===== config.mk =====
export PLATFORM = ihp-sg13g2
export DESIGN_NAME = bcd2bin
export DESIGN_NICKNAME = d
export VERILOG_FILES = /design/src/rtl/bcd2bin.sv
export SDC_FILE = /design/constraint.sdc
export NUM_CORES = 1
export LEC_CHECK = 0
export ABC_AREA = 1
export BUFFER_PORTS_ARGS = -buffer_cell sg13g2_buf_4
export CAP_MARGIN = 40
export CORE_MARGIN = 17
export CORE_UTILIZATION = 43
export CTS_BUF_LIST = sg13g2_buf_8
export DETAILED_ROUTE_END_ITERATION = 16
export HOLD_SLACK_MARGIN = 0.03
export MAX_ROUTING_LAYER = Metal4
export PLACE_DENSITY = 0.61
export REMOVE_ABC_BUFFERS = 1
export SETUP_SLACK_MARGIN = 0.2
export SKIP_LAST_GASP = 1
export SYNTH_ARGS = -nofsm -noshare
export SYNTH_HDL_FRONTEND = slang
export SYNTH_SLANG_ARGS = --single-unit

===== constraint.sdc =====
create_clock -name clock -period 2.18 [get_ports clock]
set_input_delay 0.109 -clock clock [delete_from_list [all_inputs] [get_ports clock]]
set_output_delay 0.109 -clock clock [all_outputs]
set_load 0.05 [all_outputs]

===== src/rtl/bcd2bin.sv =====
// Sequential BCD-to-binary converter using reverse double-dabble.
// One bit of the packed BCD operand moves into the binary accumulator on each clock.
module bcd2bin #(
   parameter int unsigned W = 32,
   parameter int unsigned D = 10
) (
   input  logic           clock,
   input  logic           reset_n,
   input  logic           start,
   input  logic [4*D-1:0] bcd_in,
   output logic           busy,
   output logic           done,
   output logic [W-1:0]   bin_out,
   output logic           overflow,
   output logic           invalid
);

   localparam int unsigned N    = 4 * D;
   localparam int unsigned CntW = $clog2(N + 1);

   typedef enum logic [1:0] {StIdle, StShift, StDone} state_e;

   state_e          state_q, state_d;
   logic [N-1:0]    sr_q, sr_d;
   logic [N-1:0]    acc_q, acc_d;
   logic [CntW-1:0] cnt_q, cnt_d;
   logic            busy_q, busy_d;
   logic            done_q, done_d;
   logic [W-1:0]    bin_q, bin_d;
   logic            ovf_q, ovf_d;
   logic            inv_q, inv_d;

   logic            in_bad;
   logic            last_iter;
   logic [N-1:0]    sr_shift, sr_adj, acc_shift;
   logic [W-1:0]    res_bin;
   logic            res_ovf;

   always_comb begin
      in_bad = 1'b0;
      for (int unsigned i = 0; i < D; i++) begin
         if (bcd_in[4*i +: 4] > 4'd9) in_bad = 1'b1;
      end
   end

   // A digit >= 8 after the right shift held a 10+ weight before it; subtract 3 to re-base it.
   always_comb begin
      sr_shift  = {1'b0, sr_q[N-1:1]};
      acc_shift = {sr_q[0], acc_q[N-1:1]};
      sr_adj    = sr_shift;
      for (int unsigned i = 0; i < D; i++) begin
         if (sr_shift[4*i+3]) sr_adj[4*i +: 4] = sr_shift[4*i +: 4] - 4'd3;
      end
   end

   generate
      if (W >= N) begin : g_wide
         assign res_bin = W'(acc_shift);
         assign res_ovf = 1'b0;
      end else begin : g_narrow
         assign res_bin = acc_shift[W-1:0];
         assign res_ovf = |acc_shift[N-1:W];
      end
   endgenerate

   assign last_iter = (cnt_q == CntW'(N - 1));

   always_ff @(posedge clock or negedge reset_n) begin
      if (!reset_n) begin
         state_q <= StIdle;
         sr_q    <= '0;
         acc_q   <= '0;
         cnt_q   <= '0;
         busy_q  <= 1'b0;
         done_q  <= 1'b0;
         bin_q   <= '0;
         ovf_q   <= 1'b0;
         inv_q   <= 1'b0;
      end else begin
         state_q <= state_d;
         sr_q    <= sr_d;
         acc_q   <= acc_d;
         cnt_q   <= cnt_d;
         busy_q  <= busy_d;
         done_q  <= done_d;
         bin_q   <= bin_d;
         ovf_q   <= ovf_d;
         inv_q   <= inv_d;
      end
   end

   always_comb begin
      state_d = state_q;
      unique case (state_q)
         StIdle:  if (start) state_d = in_bad ? StDone : StShift;
         StShift: if (last_iter) state_d = StDone;
         StDone:  state_d = StIdle;
         default: state_d = StIdle;
      endcase
   end

   always_comb begin
      sr_d   = sr_q;
      acc_d  = acc_q;
      cnt_d  = cnt_q;
      bin_d  = bin_q;
      ovf_d  = ovf_q;
      inv_d  = inv_q;
      busy_d = (state_d == StShift);
      done_d = (state_d == StDone);
      unique case (state_q)
         StIdle: begin
            if (start) begin
               sr_d  = bcd_in;
               acc_d = '0;
               cnt_d = '0;
               ovf_d = 1'b0;
               inv_d = in_bad;
               if (in_bad) bin_d = '0;
            end
         end
         StShift: begin
            sr_d  = sr_adj;
            acc_d = acc_shift;
            cnt_d = cnt_q + CntW'(1);
            if (last_iter) begin
               bin_d = res_bin;
               ovf_d = res_ovf;
            end
         end
         default: ;
      endcase
   end

   assign busy     = busy_q;
   assign done     = done_q;
   assign bin_out  = bin_q;
   assign overflow = ovf_q;
   assign invalid  = inv_q;

endmodule

### After elaboration in Yosys (flattened, before gate mapping)

Index checks and enable logic that the tools add are counted.

| operators by class | value |
|---|---|
| add/sub/neg operators | 10 |
| mux-type cells | 36 |
| order comparisons | 10 |
| eq/ne operators | 7 |
| reduce and logical (&&, ||, !) cells | 7 |

Operator list:

| cell | count |
|---|---|
| $pmux W40 S2 | 2 |
| $mux W32 | 3 |
| $mux W40 | 2 |
| $pmux W32 S2 | 1 |
| $gt A4 B4 Y1 const B | 10 |
| $mux W4 | 9 |
| $sub A4 B2 Y4 const B | 9 |
| $mux W1 | 12 |
| $pmux W6 S2 | 1 |
| $reduce_or A8 Y1 | 1 |
| $add A6 B1 Y6 const B | 1 |
| $eq A6 B6 Y1 const B | 1 |
| $mux W2 | 3 |
| $mux W6 | 1 |
| $ne A2 B2 Y1 const B | 3 |
| $eq A2 B1 Y1 const B | 2 |
| $pmux W2 S2 | 1 |
| $reduce_and A2 Y1 | 2 |
| $reduce_and A4 Y1 | 1 |
| $reduce_and A3 Y1 | 1 |
| $eq A2 B2 Y1 const B | 1 |
| $logic_not A2 Y1 | 1 |
| $pmux W1 S2 | 1 |
| $reduce_bool A2 Y1 | 1 |

| storage, ports and cells | value |
|---|---|
| output and inout bits | 36 |
| logic and storage cells | 79 |
| flip-flop bits (word level) | 124 |

### Logic depth before layout (Yosys ltp)

| logic depth | value |
|---|---|
| word-level depth | 15 |
| mapped depth | 11 |

### Least setup slack after synthesis

No wires, ideal clock.

| path | value |
|---|---|
| kind | reg-to-reg |
| from | reg, netlist name done |
| to | reg acc_q[14] |
| cell stages (with the launch flop) | 9 |
| arrival | 968 ps |
| path slack | 1081 ps |
| period minus slack after synthesis | 1099 ps |
| path buffers | 4 |
| setup time | 130 ps |
| cells stage by stage | dfrbpq_1 > nor2_2 > buf_8 > nor2_1 > buf_2 > buf_8 > buf_2 > nand2_1 > o21ai_1 |

RTL lines:

| element | RTL line | source |
|---|---|---|
| end signal: assignment | 72 | `acc_q <= '0;` |
| end signal: assignment | 82 | `acc_q <= acc_d;` |
| end: declaration | 25 | `logic [N-1:0] acc_q, acc_d;` |

### Final worst setup path

| path | value |
|---|---|
| from | in bcd_in[25] |
| to | reg bin_q[5] (netlist: bin_out[5]) |

| on the way | value |
|---|---|
| cells in the longest elaborated chain, start to end | 7 |

RTL lines:

| element | RTL line | source |
|---|---|---|
| start: declaration | 10 | `input logic [4*D-1:0] bcd_in,` |
| $gt A4 B4 Y1 | 42 | `if (bcd_in[4*i +: 4] > 4'd9) in_bad = 1'b1;` |
| $mux W1 (4 in a row) | 42 |  |
| $ne A2 B2 Y1 (no line) | - |  |
| $reduce_and A4 Y1 (no line) | - |  |
| end signal: assignment | 86 | `bin_q <= bin_d;` |
| end: declaration | 29 | `logic [W-1:0] bin_q, bin_d;` |

Every way passes these cells.
A chain may end at the register's enable or synchronous reset.

==> results.md <==
Status:
- The run finished, with violations left.
- The checks that failed: fanout limit.

Critical path:
- The worst setup path is of the in -> reg kind.
- The kind of end point of the critical path is a flip-flop.
- Data on the critical path arrives at its endpoint at 1.65 ns.
- The maximum fanout along the worst path is 8.
- The internal reg-to-reg setup slack is 0.72 ns.
- At the worst endpoint, the required time is 2.36 ns.
- The worst register-to-register path ends at sr_q[30].
- For the worst flop-to-flop path, the logic depth is 7.
- The worst setup path is launched from an input pin.
- The launching point of the worst reg2reg path is done.

Drt:
- In the routed design, unresolved DRC markers number 0.
- The detail route stage leaves a number of antenna-violating nets equal to 0.
- The first routing iteration left 298 violations.
- Dividing the detail-routed wire length by the instance count gives 24.9 µm.
- After detailed routing, the number of vias per cell comes to 5.99.
- For this block, the routed nets add up to 20.6 mm of wire.
- For this run, the detailed router's first-pass iteration total came to 4.
- The final route contains 4943 vias.

Die:
- The core region is 23500 µm².
- From bottom edge to top edge, the die measures 190 µm.
- The initial cell density of the core is 0.444.
- The die width is 190 µm.
- The die covers 36000 µm².
- After floorplanning, the core was divided into 40 placement rows.
- The number of tap instances is 0.
- The boundary pin count is 79.

Synth:
- The sequential cell area fraction in the yosys report is 0.568.
- The count of synthesis-stage warnings from yosys is 1.
- In this run the cell area of the synthesized design comes to 10400 µm².
- In this run the mean area of a mapped cell was 16.7 µm².
- For this run, the leading register cell type out of synthesis is dfrbpq_1.
- The number of instances in the synthesized netlist is 624.
- The total of flip-flops plus latches after synthesis is 121.
- The number of distinct library cells after synthesis is 27.

Clocking:
- The number of gates resized after CTS was 0.
- The buffer type at the clock tree root is buf_8.
- After clock tree synthesis, the flow added hold-fix buffers numbering 30.
- The H-tree was split into 5 levels.
- The worst-case clock buffer depth is 3.
- The clock-pin transition on the worst setup and hold timing paths is 0.02 ns.
- The worst-skew pair later-pin latency is 0.30 ns.
- CTS saw 121 sinks.
- TritonCTS built the clock tree.
- TritonCTS created 49 clock buffers.
- After clock tree synthesis, the setup repair step added 0 buffers.

Global routing:
- The via count of the first global-routing pass is 5322.
- Across every metal layer, demand over resource in global routing totals 0.109.
- The maximum number of pins on one net before global-route repair is 17.
- The first global-routing pass estimated 33.5 mm of wire.
- Global routing finished with a remaining overflow of 0.
- The number of antenna violations at the first check in global routing is 0.

STA:
- The final count of negative-setup-slack endpoints is 0.
- Counting I/O delays and the setup requirement, the final critical path takes 1.47 ns.
- The normalized max-slew margin is 0.859.
- The post-route clock skew is 0.00552 ns.
- The slew of the pin with the lowest slew margin is 0.353 ns.
- Setup repair after global routing left no endpoint under its margin.
- The achievable frequency is 681 MHz.
- The number of hold violations in the final report is 0.
- The max-slew violation count came to 0.
- Of the available clock period, the critical path in the final layout requires 0.674.
- The number of max-fanout violations in the final report came to 1.

Power:
- Power comes to 0.00600 W.
- The peak ir drop on the vdd network is 10.1 mV.
- Power spread over the standard cell area amounts to 454 nW/µm².
- The static leakage is 736 nW.

Placed design:
- The routability congestion estimate from global placement is 0.655.
- The sum of net half-perimeters after detailed placement is 15.3 mm.
- The count of input and output buffers is 78.
- The placed cell area is 11500 µm².

Min path:
- The worst hold path belongs to the class in -> reg.
- Counting instances, the worst hold path has a depth of 3.
- The startpoint of the most critical hold path is bcd_in[27].
- The worst hold endpoint is sr_q[27].

Cells and area:
- For this run, the post-layout net count is 863.
- The area growth from synthesis to layout is 26.6%.
- The most common library cell in the layout ignoring fill and taps is nand2_1.
- After routing the design area is 13200 µm².
- The layout filler cell count is 1289.
- The number of antenna diodes in the final layout is 0.
- Leaving out fill and tap cells, the most frequent cells in the layout are nand2_1 (126), dfrbpq_1 (121), nand3_1 (88), buf_4 (78), o21ai_1 (73).
- The fraction of final layout cells with drive strength greater than 1 is 0.168.

Run:
- Across the run, the number of max-cap violations was 0.
[stage by stage]
stage	utilization	setup slack (ns)	setup TNS (ns)	cells	hold WS (ns)
5_1_grt	0.562	0.556	0	825	0.0306
3_3_place_gp	0.490	0.777	0	738	0.279
4_1_cts	0.561	0.709	0	824	0.0302
6_report	0.562	0.711	0	825	0.0415
3_5_place_dp	0.490	0.710	0	738	0.282
2_1_floorplan	-	-0.811	-46.80	585	0.206
[logic make-up (layout without fill, tap and decap cells)]
family / count (synthesis) / after routing / share of synthesized area
xor gates and xnor gates: 11 / 11 / 0.0153
buffers and inverters: 96 / 297 / 0.0886
DFF: 121 / 121 / 0.568
AOI/OAI and AO/OA: 131 / 131 / 0.122
and+or+nand+nor: 265 / 265 / 0.206
[sequential cells by signal, indices dropped and copies added (netlist names)]
register	count
acc_q	39
bin_out	32
cnt_q	6
done	1
invalid	1
overflow	1
sr_q	40
state_q	1
[cells in the mapped netlist (3+ instances only)]
cell type / instances / area share
a21oi_1: 27 / 0.023
nand3_1: 88 / 0.076
nor2b_1: 5 / 0.0043
nand2b_1: 4 / 0.0035
nor2_1: 25 / 0.017
nor2_2: 3 / 0.0031
inv_1: 54 / 0.028
a221oi_1: 5 / 0.0070
xnor2_1: 7 / 0.0097
o21ai_1: 73 / 0.063
dfrbpq_1: 121 / 0.57
buf_8: 10 / 0.023
buf_2: 13 / 0.011
buf_1: 10 / 0.0070
nand2_1: 126 / 0.088
buf_4: 3 / 0.0042
a22oi_1: 18 / 0.019
nor3_1: 9 / 0.0078
xor2_1: 4 / 0.0056
a21o_1: 8 / 0.0097
buf_16: 3 / 0.013
[per-layer routing]
metal | routed length [µm] | vias to the layer above | track usage
Metal5 | 0 | - | -
Metal4 | 313 | 0 | 0
Metal3 | 9050 | 72 | 0.125
Metal2 | 11200 | 2284 | 0.198
Metal1 | - | 2587 | -
[worst max path at each step]
stage	cells after the start	from	to	slack [ns]
5_1_grt	7	done	sr_q[34]	0.56
3_3_place_gp	8	state_q[0]	sr_q[21]	0.78
4_1_cts	7	done	sr_q[30]	0.71
3_5_place_dp	7	done	sr_q[30]	0.71
2_1_floorplan	6	state_q[0]	sr_q[27]	-0.81
6_report	13	bcd_in[25]	bin_out[5]	0.71
[power by group]
part	switching (W)	internal [W]
sequential	0.0000611	0.00315
clock	0.000755	0.00165
combinational	0.000219	0.000174
total	0.00103	0.00497
[layout make-up]
class                           instances  area, µm²  share of cell area
Sequential cell                       121       5930               0.448
Multi-Input combinational cell        407       3590               0.272
Clock buffer                           49       1160              0.0874
Clock inverter                          7       38.1             0.00288
Inverter                               57        319              0.0242
Timing Repair Buffer                  184       2190               0.166
[worst max-delay path, cell delays in order]
cell	delay (ns)
dlygate4sd3_1	0.36
buf_4	0.08
nor2_1	0.07
nor2b_1	0.04
nor2_1	0.09
nand2_1	0.07
nor2b_1	0.06
nand2_1	0.10
nand2_1	0.18
buf_1	0.17
buf_1	0.17
nand3_1	0.11
nand2_1	0.04
(Power assumes the default switching activity.)
